### src/rtl/mm_host_bridge.sv
// Host bridge for the Montgomery multiplier: loads p'0/p/a/b into the shared BRAM, starts the
// multiplier, then streams the result sections back out. `MM_BRIDGE_CYCLE_CNT_EN adds cycle_count_o.
module mm_host_bridge #(
  parameter int S            = 8,
  parameter int P_PRIME_ADDR = 0,
  parameter int P_BASE       = 1,
  parameter int A_BASE       = S + 1,
  parameter int B_BASE       = 2 * S + 1,
  parameter int RES_BASE     = S + 1,
  parameter int ADDR_W       = $clog2(4 * S)
) (
  input  logic        clock_i,
  input  logic        reset_i,
  input  logic [16:0] s_tdata_i,
  input  logic        s_tvalid_i,
  output logic        s_tready_o,
  output logic [16:0] m_tdata_o,
  output logic        m_tvalid_o,
  input  logic        m_tready_i,
  output logic        m_tlast_o,
  output logic [31:0] BRAM_addr_o,
  output logic [16:0] BRAM_din_o,
  input  logic [16:0] BRAM_dout_i,
  output logic        BRAM_we_o,
  output logic        BRAM_en_o,
  output logic        MM_start_o,
  input  logic        MM_done_i,
  output logic        busy_o
`ifdef MM_BRIDGE_CYCLE_CNT_EN
  ,
  output logic [31:0] cycle_count_o
`endif
);

  localparam int KW = $clog2(3 * S + 1);
  localparam int JW = $clog2(S + 1);
  localparam logic [KW-1:0] K_LAST = KW'(3 * S);
  localparam logic [JW-1:0] J_END  = JW'(S);
  localparam logic [JW-1:0] J_LAST = JW'(S - 1);

  typedef enum logic [1:0] {ST_LOAD, ST_START, ST_WAIT, ST_READ} state_t;

  state_t            state, state_nxt;
  logic              armed, load_rdy, in_hs, out_hs, fifo_valid, issue, in_flight;
  logic [KW-1:0]     k;
  logic [JW-1:0]     rd_idx, out_idx;
  logic [16:0]       fifo_mem [2];
  logic              wr_ptr, rd_ptr;
  logic [1:0]        fifo_cnt;
  logic [2:0]        occ;
  logic [16:0]       din_q;
  logic [ADDR_W-1:0] wr_addr, rd_addr, addr_sel;

  // NOTE: all clocked state uses non-blocking assignments so every flop samples pre-edge values.
  always_ff @(posedge clock_i) begin
    if (reset_i) begin
      state <= ST_LOAD;
      armed <= 1'b0;
    end else begin
      state <= state_nxt;
      armed <= 1'b1;
    end
  end

  always_comb begin
    state_nxt = state;
    unique case (state)
      ST_LOAD:  if (in_hs && k == K_LAST) state_nxt = ST_START;
      ST_START: state_nxt = ST_WAIT;
      ST_WAIT:  if (MM_done_i) state_nxt = ST_READ;
      ST_READ:  if (out_hs && out_idx == J_LAST) state_nxt = ST_LOAD;
      default:  state_nxt = ST_LOAD;
    endcase
  end

  assign load_rdy   = (state == ST_LOAD) && armed && !reset_i;
  assign in_hs      = s_tvalid_i && load_rdy;
  assign fifo_valid = (fifo_cnt != 2'd0);
  assign out_hs     = fifo_valid && m_tready_i;
  // Occupancy net of this cycle's pop, so a full-rate drain still issues one read per cycle.
  assign occ   = {1'b0, fifo_cnt} - {2'b0, out_hs} + {2'b0, in_flight};
  assign issue = (state == ST_READ) && !reset_i && (rd_idx != J_END) && (occ < 3'd2);

  always_comb begin
    if (k == '0)
      wr_addr = ADDR_W'(P_PRIME_ADDR);
    else if (k <= KW'(S))
      wr_addr = ADDR_W'(P_BASE) + ADDR_W'(k) - ADDR_W'(1);
    else if (k <= KW'(2 * S))
      wr_addr = ADDR_W'(A_BASE) + ADDR_W'(k) - ADDR_W'(S + 1);
    else
      wr_addr = ADDR_W'(B_BASE) + ADDR_W'(k) - ADDR_W'(2 * S + 1);
    rd_addr = ADDR_W'(RES_BASE) + ADDR_W'(rd_idx);
  end

  always_comb begin
    s_tready_o  = load_rdy;
    MM_start_o  = (state == ST_START);
    busy_o      = !((state == ST_LOAD) && (k == '0));
    BRAM_en_o   = in_hs || issue;
    BRAM_we_o   = in_hs;
    BRAM_din_o  = in_hs ? s_tdata_i : din_q;
    addr_sel    = in_hs ? wr_addr : (issue ? rd_addr : '0);
    BRAM_addr_o = {{(32 - ADDR_W){1'b0}}, addr_sel};
    m_tvalid_o  = fifo_valid;
    m_tdata_o   = fifo_valid ? fifo_mem[rd_ptr] : 17'd0;
    m_tlast_o   = fifo_valid && (out_idx == J_LAST);
  end

  always_ff @(posedge clock_i) begin
    if (reset_i) begin
      k         <= '0;
      rd_idx    <= '0;
      out_idx   <= '0;
      in_flight <= 1'b0;
      wr_ptr    <= 1'b0;
      rd_ptr    <= 1'b0;
      fifo_cnt  <= 2'd0;
      din_q     <= 17'd0;
    end else begin
      in_flight <= issue;
      fifo_cnt  <= fifo_cnt + {1'b0, in_flight} - {1'b0, out_hs};
      if (in_flight) wr_ptr <= ~wr_ptr;
      if (in_hs) begin
        din_q <= s_tdata_i;
        k     <= (k == K_LAST) ? '0 : k + KW'(1);
      end
      if (issue) rd_idx <= rd_idx + JW'(1);
      if (out_hs) begin
        rd_ptr <= ~rd_ptr;
        if (out_idx == J_LAST) begin
          out_idx <= '0;
          rd_idx  <= '0;
        end else begin
          out_idx <= out_idx + JW'(1);
        end
      end
    end
  end

  // NOTE: skid storage is not reset; fifo_cnt and the pointers alone decide what is valid.
  always_ff @(posedge clock_i) begin
    if (in_flight) fifo_mem[wr_ptr] <= BRAM_dout_i;
  end

`ifdef MM_BRIDGE_CYCLE_CNT_EN
  always_ff @(posedge clock_i) begin
    if (reset_i || state == ST_START)
      cycle_count_o <= 32'd0;
    else if (state == ST_WAIT && cycle_count_o != 32'hFFFF_FFFF)
      cycle_count_o <= cycle_count_o + 32'd1;
  end
`endif

endmodule
### config.mk
export PLATFORM = asap7
export DESIGN_NAME = mm_host_bridge
export DESIGN_NICKNAME = d
export VERILOG_FILES = /design/src/rtl/mm_host_bridge.sv
export SDC_FILE = /design/constraint.sdc
export NUM_CORES = 1
export LEC_CHECK = 0
export BUFFER_PORTS_ARGS = -buffer_cell BUFx4_ASAP7_75t_R
export CORE_MARGIN = 0.5
export CORE_UTILIZATION = 35
export CORNER = WC
export CTS_BUF_LIST = BUFx8_ASAP7_75t_R
export DETAILED_ROUTE_END_ITERATION = 6
export PLACE_DENSITY = 0.66
export SYNTH_ARGS = -nofsm -noshare
export SYNTH_HDL_FRONTEND = slang
export SYNTH_SLANG_ARGS = --single-unit
export TNS_END_PERCENT = 5
### constraint.sdc
# times in ps, capacitances in fF
create_clock -name clock_i -period 770 [get_ports clock_i]
set_clock_uncertainty 10 [all_clocks]
set_input_delay 77 -clock clock_i [delete_from_list [all_inputs] [get_ports clock_i]]
set_output_delay 77 -clock clock_i [all_outputs]
set_load 1 [all_outputs]
==> metrics.md, run 1 <==
| Metric | Value |
|---|---|
| Status | complete, no violations |
| Fillcell total | 758 |
| Die Footprint | between 150 and 200 um^2 |
| Int Power | approximately 140 uW |
| Rows | 45 |
| Port buffer count | 84 |
| Post-CTS setup buffer count | 0 |
| Sequential group share of total power | 52.0% |
| Crit share post-route | 84.41% |
| # IOs | 112 |
| Routed WL | roughly 900 um |
| Hold Vio Cnt, Final | 0 |
| Worst skew pair latency | around 76 ps |
| Register area share after synthesis | 39.49% |
| Maximum vdd drop | 0.7091 mV |
| CTS tree | done |
| Launch point of the critical path | state[1] |
| Final ANT Viol Nets | 0 |
| Root Buffer | BUFx8 |
| First-pass GRT wire length | 1531 um |
| Min cycle time layout | 650.0 ps |
| Worst EP arrival | 563 ps |
| Sw Pwr | 38.90 uW |
| Yosys reg bits | 73 |
| TritonRoute pass-1 iters | 3 |
| Share of post-route cells with drive strength above 1 | between 40% and 50% |
| Worst-path clk slew | roughly 23 ps |
| Slew at the pin with the worst max-slew slack | 273.7 ps |
| Leak | ~0.95 uW |
| DP Wirelength | 639.7 um |
| CP Class | reg -> out |
| Number of max-cap violations | 0 |
| Final setup viols | 0 |
| Vias in the first global route | 3588 |
| Post-layout util | 41.78% |
| H-tree depth | 3 |
| Total track usage | 6.495% |
| Hold-fix buffers, CTS | 0 |
| Clock power share | 37.9% |
| R2R depth | 5 |
| Max FO, Critical Path | 40 |
| Fmax | between 1500 and 2000 MHz |
| Syn Inst Count | 444 |
| Avg WL per Cell | 1.539 um |
| # diodes | 0 |
| Max clock buf depth | 2 |
| Sum Neg Setup Slack | 0 ps |
| Sinks on Clock Net | 73 |
| Combinational power share | 10.1% |
| Mapped Avg Cell Area | approximately 0.12 um^2 |
| DR vias/cell | 6.083 |
| Relative slew slack | ~14% |
| Yosys warnings | 1 |
| Crit path buffers/inverters | 2 |
| Startpoint types | flip-flop |
| Post-CTS sizing | 0 |
| Die height | 13.41 um |
| Setup crit end kind | primary output |
| Core area | between 150 and 200 um^2 |
| Final nets | 532 |
| WP depth | 6 |
| CP delay by family, top | simple AND/OR/NAND/NOR gates |
| WP data required | 683 ps |
| Slowest CP cell | BUFx2 |
| Die W | 13.41 um |
| GP Congestion | 0.5519 |
| Setup slack, reg-to-reg | 292 ps |
| Crit path cell chain | AND2x2, AND3x1, BUFx2, NOR2x1, OR2x2, BUFx4 |
| HP Class | in -> reg |
| Count of cell types in the netlist | 31 |
| RSZ-0062 raised after global routing | no |
| Worst r2r dst | din_q[11] |
| Initial DRC count | 77 |
| Vias | 3577 |
| Starting density of the core | 35.88% |
| Largest net degree at the start of global routing | 41 |
| Sw Share | 21.98% |
| Remaining DRCs | 0 |
| Slew Viols, Final | 0 |
| Layout area overhead | 16.45% |
| TritonCTS Buffers | 9 |
| Synth Cell Area | approximately 54 um^2 |
| FF-to-FF Start | state[1] |
| Power Dens Cells | between 2000 and 3000 nW/um^2 |
| CP max stage delay | 123 ps |
| Total gr overflow | 0 |
| CP endpoint | BRAM_din_o[12] |
[sequential cells by signal (all words and copies together) (netlist names), 2 cells and up, named ones only]
| signal | count |
|---|---|
| fifo_cnt | 2 |
| fifo_mem | 34 |
| state | 2 |
| k | 5 |
| din_q | 17 |
| rd_idx | 4 |
| out_idx | 4 |
[routing by layer]
metal	vias to the layer above	GRT usage, %	wire (um)
M1	1463	-	-
M2	1864	14.10	377
M3	191	11.69	384
M4	59	2.948	90
M5	0	3.354	51
M6	0	0	0
M7	-	0	0
[worst min path at each step]
stage / cells past startpoint / start / endpoint
final: 2 / reset_i / state[0]
after global routing: 2 / reset_i / state[0]
after CTS: 2 / reset_i / state[0]
after detailed placement: 1 / out_idx[3] / out_idx[3]
after global placement: 1 / out_idx[3] / out_idx[3]
after floorplan: 1 / out_idx[3] / out_idx[3]
[Yosys cell counts, drive strengths merged]
library cell	instances	share of area, %
AND2	29	4.8
AND3	9	1.5
AND4	6	1.2
AND5	1	0.22
AO21	37	6.0
AO221	1	0.27
AO31	1	0.43
AO32	5	1.1
AOI21	2	0.43
AOI211	1	0.32
BUF	75	11
DFFHQN	73	39
INV	34	2.8
NAND2	26	4.2
NOR2	55	9.0
OA21	22	4.2
OA211	20	4.3
OAI21	5	1.1
OR2	22	3.6
OR3	8	1.3
OR4	2	0.38
OR5	1	0.22
TIELO	1	0.081
XNOR2	6	1.8
XOR2	2	0.60
[cells by family (layout without fill, tap and decap cells)]
kind of cell | count (synthesis) | count (layout) | synth area share, %
AND/OR/NAND/NOR | 159 | 159 | 26.43
buffers and inverters | 109 | 137 | 13.50
AO/OA/AOI/OAI | 94 | 94 | 18.12
flip-flops | 73 | 73 | 39.49
XOR/XNOR | 8 | 8 | 2.380
other | 1 | 27 | 0.08115
[layout by cell type (no fill, tap or decap), types with 3 or more instances in the layout]
cell type  netlist  layout
BUFx4            0      84
DFFHQNx1        73      72
NOR2x1          54      54
INVx1           34      38
AO21x1          37      37
AND2x2          28      28
TIELOx1          1      27
NAND2x1         26      26
OA21x2          22      22
OR2x2           21      21
OA211x2         20      20
BUFx8            0      10
AND3x1           9       9
OR3x1            8       8
XNOR2x2          6       6
OAI21x1          5       5
AO32x1           5       5
AND4x1           5       5
BUFx2           65       3
[worst register-to-register path: stages, from the launching register on]
cell      delay, ps
DFFHQNx1        111
AND2x2           50
AND3x1           37
BUFx2           123
AND2x2           94
OA21x2           33
[metrics by stage]
step	instances	instance area, um^2	worst slack (ps)	hold slack, ps	total power, uW
4_1_cts	588	62.77	121.8	20.63	178.5
5_1_grt	588	62.77	95.61	18.80	182.7
2_1_floorplan	470	55.04	357.2	65.89	107.2
6_report	588	62.77	120.0	22.63	177.0
3_5_place_dp	572	60.68	209.6	71.41	112.8
3_3_place_gp	572	60.68	219.9	68.64	112.7
[final cells by class]
class | count | area (um^2) | share of cell area [%]
Timing Repair Buffer | 87 | 8.792 | 14.01
Tap cell | 90 | 2.624 | 4.181
Clock buffer | 10 | 1.750 | 2.787
Clock inverter | 6 | 0.3353 | 0.5343
Tie cell | 27 | 1.181 | 1.882
Multi-Input combinational cell | 261 | 25.30 | 40.30
Inverter | 34 | 1.487 | 2.369
Sequential cell | 73 | 21.30 | 33.94
[power groups by stage]
stage / combinational (uW) / clock [uW] / sequential (uW)
after CTS: 18.0 / 68.4 / 92.1
after floorplan: 12.4 / 0 / 94.8
after detailed placement: 17.9 / 0 / 94.9
after global routing: 18.9 / 71.7 / 92.1
after global placement: 17.8 / 0 / 94.9
final: 17.9 / 67.0 / 92.1
(Power assumes the default switching activity.)
==> run 2, diff against run 1 <==
PLACE_DENSITY = 0.68   (was 0.66)
clock period = 540 ps   (was 770 ps; I/O delays follow)
==> metrics.md, run 2 (synthesis results as in run 1) <==
| Metric | Value |
|---|---|
| Share of post-route cells with drive strength above 1 | 42.46% |
| Max FO, Critical Path | 15 |
| WP depth | 6 |
| Worst EP arrival | 449 ps |
| Die W | 13.41 um |
| Regs by FF count | fifo_mem: 34 flops, din_q: 17 flops, k: 5 flops |
| Clock power share | about two fifths |
| Post-CTS setup buffer count | 0 |
| Most common cell after layout, fill and taps aside | BUFx4 |
| Slowest CP cell | DFFHQNx1 |
| Slew at the pin with the worst max-slew slack | 236.6 ps |
| Worst r2r dst | fifo_mem[0][2] |
| Sw Share | 22.45% |
| Die Footprint | 179.8 um^2 |
| Sum Neg Setup Slack | 0 ps |
| Power Dens Cells | 4012 nW/um^2 |
| Startpoint types | flip-flop |
| Core area | between 150 and 200 um^2 |
| Worst skew pair latency | 76 ps |
| Sequential group share of total power | 51.5% |
| Launch point of the critical path | state[0] |
| Crit path buffers/inverters | 2 |
| Int Power | 196.5 uW |
| Routed WL | 906 um |
| Final nets | 538 |
| Most frequent cells in the layout | BUFx4, DFFHQNx1, NOR2x1 |
| Leak | 0.9736 uW |
| HP Class | in -> reg |
| Slew Viols, Final | 0 |
| CTS tree | done |
| Final ANT Viol Nets | 0 |
| TritonRoute pass-1 iters | 4 |
| CP endpoint | BRAM_din_o[6] |
| Maximum vdd drop | 1.152 mV |
| Initial DRC count | 82 |
| Hold Vio Cnt, Final | 0 |
| # IOs | about 110 |
| M3 WL post-DR | 400 um |
| TritonCTS Buffers | 9 |
| Routed wire length on M4 | 102 um |
| Avg WL per Cell | 1.525 um |
| Port buffer count | 84 |
| Hold Path Depth | 2 |
| Starting density of the core | a little over a third |
| GP Congestion | 0.5460 |
| Layout area overhead | 17.74% |
| Post-layout util | 42.24% |
| Crit path cell chain | AND2x2, AND3x2, BUFx10, NOR2x1, OR2x2, BUFx4 |
| Vias in the first global route | 3529 |
| R2R depth | 4 |
| Total design power | about 250 uW |
| Relative slew slack | 26.06% |
| Root Buffer | BUFx8 |
| Sinks on Clock Net | 73 |
| CP Class | reg -> out |
| RSZ-0062 raised after global routing | no |
| CP max stage delay | 99 ps |
| First-pass GRT wire length | around 1500 um |
| Min cycle time layout | 512.8 ps |
| Largest net degree at the start of global routing | 35 |
| Vias | 3594 |
| Total track usage | about 6.4% |
| DR vias/cell | 6.051 |
| WP data required | 476 ps |
| Fmax | between 1500 and 2000 MHz |
| Combinational power share | 10.1% |
| H-tree depth | 3 |
| Status | complete, no violations |
| DP Wirelength | between 600 and 700 um |
| Setup crit end kind | primary output |
| CP delay by family, top | simple AND/OR/NAND/NOR gates |
| FF-to-FF Start | in_flight |
| Flip-flop count of the largest register after layout | 34 |
| Remaining DRCs | 0 |
| Worst-path clk slew | roughly 24 ps |
| Sw Pwr | about 57 uW |
| Top reg by flops | fifo_mem |
| Setup slack, reg-to-reg | around 150 ps |
| Rows | 45 |
| Number of max-cap violations | 0 |
| Final setup viols | 0 |
| Max clock buf depth | 2 |
| Total gr overflow | 0 |
| Routed M2 length | 360 um |
| # diodes | 0 |
| Crit share post-route | 94.97% |
| Die height | 13.41 um |
-- run 2: changes by cell type in the layout (fill, tap and decap cells not counted), sizes merged --
| cell | change |
|---|---|
| BUF | +6 |
-- run 2: final cells by class --
type	count	area, um^2
Inverter	34	1.487
Tie cell	27	1.181
Multi-Input combinational cell	261	25.31
Clock inverter	6	0.4082
Fill cell	756	86.78
Clock buffer	10	1.750
Timing Repair Buffer	93	9.404
Tap cell	90	2.624
Sequential cell	73	21.30
-- run 2: repair_timing --
item                       CTS  global route
hold buffers                 1             0
hold endpoints to repair     1             0
setup endpoints to repair    0            15
resized for setup            0             3
-- run 2: routing by layer --
| layer | share of wire [%] | up-vias | global-route usage [%] |
|---|---|---|---|
| M1 | - | 1475 | - |
| M2 | 40 | 1837 | 13.89 |
| M3 | 44 | 224 | 11.50 |
| M4 | 11 | 58 | 3.305 |
| M5 | 4.6 | 0 | 2.934 |
| M6 | 0 | 0 | 0 |
| M7 | 0 | - | 0 |
-- run 2: stage by stage --
stage                     setup WS, ps  instance area, um^2  hold slack (ps)  std cells
after floorplan                  150.2                55.04            56.73        470
after global placement           99.09                61.05            68.34        576
after detailed placement         89.82                61.05            71.58        576
after CTS                        3.119                63.28            10.80        593
after global routing             9.385                63.47            8.962        594
final                            27.16                63.47            13.02        594
-- run 2: worst min path at each step --
| stage | from | end | slack [ps] |
|---|---|---|---|
| after floorplan | BRAM_dout_i[0] | fifo_mem[0][0] | 57 |
| after global placement | out_idx[3] | out_idx[3] | 68 |
| after detailed placement | out_idx[3] | out_idx[3] | 72 |
| after CTS | BRAM_dout_i[3] | fifo_mem[1][3] | 11 |
| after global routing | BRAM_dout_i[3] | fifo_mem[1][3] | 9 |
| final | BRAM_dout_i[3] | fifo_mem[0][3] | 13 |
-- run 2: power groups by stage --
stage	Clock [uW]	Combinational (uW)	Sequential (uW)
2_1_floorplan	0	17.4	135
3_3_place_gp	0	25.1	135
3_5_place_dp	0	25.3	135
4_1_cts	99.7	25.5	131
5_1_grt	104	27.1	131
6_report	97.7	25.8	131
-- run 2: worst register-to-register path: stages, from the launching register on --
cell,delay [ps]
DFFHQNx1,101
INVx1,44
AND2x2,128
NOR2x1,57
AO21x1,41
==> run 3, diff against run 2 <==
--- a/constraint.sdc
+++ b/constraint.sdc
@@ -5,2 +5,2 @@
 set_output_delay 54 -clock clock_i [all_outputs]
-set_load 1 [all_outputs]
+set_load 5 [all_outputs]
==> metrics.md, run 3 (synthesis results as in run 1) <==
| Metric | Value |
|---|---|
| Leak | 0.9740 uW |
| Setup crit end kind | primary output |
| Final std cells w/o fill | 595 |
| Crit share post-route | between 90% and 100% |
| Startpoint types | flip-flop |
| Sequential group share of total power | between 40% and 50% |
| Starting density of the core | 35.88% |
| Relative slew slack | 25.97% |
| Slew Viols, Final | 0 |
| Hold Path Depth | 2 |
| Crit path cell chain | AND2x2, AND3x1, BUFx8, NOR2x1, OR2x2, BUFx4 |
| Most common cell after layout, fill and taps aside | BUFx4 |
| Die Footprint | 179.8 um^2 |
| Remaining DRCs | 0 |
| Flip-flop count of the largest register after layout | 34 |
| Share of post-route cells with drive strength above 1 | a little over two fifths |
| Sinks on Clock Net | 73 |
| Vias | 3566 |
| # diodes | 0 |
| Sum Neg Setup Slack | 0 ps |
| Power Dens Cells | 4202 nW/um^2 |
| Combinational power share | 12.3% |
| Port buffer count | between 80 and 90 |
| Int Power | roughly 200 uW |
| R2R depth | 6 |
| Total gr overflow | 0 |
| Rows | 45 |
| Routed WL | 898 um |
| Worst skew pair latency | 77 ps |
| TritonRoute pass-1 iters | 3 |
| CTS tree | done |
| Total track usage | 6.443% |
| Core area | 150.2 um^2 |
| WP depth | 6 |
| CP Class | reg -> out |
| Sw Share | roughly 24% |
| RSZ-0062 raised after global routing | no |
| Layout area overhead | 17.99% |
| DP Wirelength | around 640 um |
| Regs by FF count | fifo_mem: 34 flops, din_q: 17 flops, k: 5 flops |
| HP Class | in -> reg |
| Placed Instances | 576 |
| Largest net degree at the start of global routing | 38 |
| Max clock buf depth | 2 |
| Die height | roughly 13 um |
| CP max stage delay | 97 ps |
| H-tree depth | 3 |
| CP delay by family, top | simple AND/OR/NAND/NOR gates |
| Worst-path clk slew | around 25 ps |
| Fmax | approximately 1900 MHz |
| # IOs | 112 |
| TritonCTS Buffers | 9 |
| Initial DRC count | 91 |
| Most frequent cells in the layout | BUFx4, DFFHQNx1, NOR2x1 |
| Number of max-cap violations | 0 |
| Clock power share | around two fifths |
| Root Buffer | BUFx8 |
| WP data required | 476 ps |
| Max FO, Critical Path | 37 |
| Final nets | 539 |
| Min cycle time layout | 520.1 ps |
| Worst EP arrival | 456 ps |
| First-pass GRT wire length | 1481 um |
| Status | complete, no violations |
| Sw Pwr | between 60 and 70 uW |
| Final ANT Viol Nets | 0 |
| Top reg by flops | fifo_mem |
| Final setup viols | 0 |
| Avg WL per Cell | between 1.5 and 2 um |
| Maximum vdd drop | 1.296 mV |
| Vias in the first global route | 3489 |
| Hold Vio Cnt, Final | 0 |
| DR vias/cell | 5.993 |
| GP Congestion | 0.5485 |
| Slowest CP cell | DFFHQNx1 |
| Die W | between 10 and 15 um |
| Slew at the pin with the worst max-slew slack | 236.9 ps |
| Crit path buffers/inverters | 2 |
-- run 3: cell types whose count changed in the layout (fill, tap and decap cells not counted), sizes merged --
cell and delta:
INV -1, BUF +2
-- run 3: cell type report --
| cell class | instances | area [um^2] |
|---|---|---|
| Fill cell | 727 | 86.65 |
| Multi-Input combinational cell | 261 | 25.30 |
| Sequential cell | 73 | 21.30 |
| Timing Repair Buffer | 94 | 9.404 |
| Tap cell | 90 | 2.624 |
| Clock buffer | 11 | 1.925 |
| Inverter | 34 | 1.487 |
| Tie cell | 27 | 1.181 |
| Clock inverter | 5 | 0.3791 |
-- run 3: layer usage --
metal | vias up | track usage (%) | wire (um)
M5 | 0 | 2.632 | 39
M7 | - | 0 | 0
M1 | 1477 | - | -
M4 | 56 | 3.819 | 105
M6 | 0 | 0 | 0
M3 | 200 | 12.12 | 403
M2 | 1833 | 13.15 | 349
-- run 3: what timing repair did --
| item | CTS | global route |
|---|---|---|
| endpoints found under the setup margin | 3 | 14 |
| hold buffers | 1 | 0 |
| setup buffers | 0 | 2 |
| endpoints found under the hold margin | 1 | 0 |
| resized for setup | 1 | 1 |
-- run 3: final timing paths --
path / startpoint / slack (ps) / end
max: state[0] / 20 / BRAM_din_o[13]
min: BRAM_dout_i[1] / 11 / fifo_mem[0][1]
max reg2reg: state[0] / 144 / rd_idx[1]
min reg2reg: out_idx[3] / 71 / out_idx[3]
-- run 3: power groups by stage --
stage | Sequential, uW | Combinational [uW] | Clock [uW]
after floorplan | 135 | 24.8 | 0
after global routing | 131 | 34.2 | 110
after CTS | 131 | 32.9 | 106
after detailed placement | 135 | 32.7 | 0
after global placement | 135 | 32.4 | 0
final | 131 | 32.8 | 103
-- run 3: per-stage QoR --
step                      util [%]  hold WS [ps]  total power (uW)  area, um^2  worst slack (ps)
after floorplan                  -         56.73             159.9       55.04             137.0
after global placement       40.61         68.36             167.7       61.02             96.20
after detailed placement     40.61         71.11             167.9       61.02             87.36
after CTS                    42.21         9.378             269.8       63.42             11.83
after global routing         42.33         4.341             275.4       63.60             1.852
final                        42.33         10.67             267.3       63.60             19.88
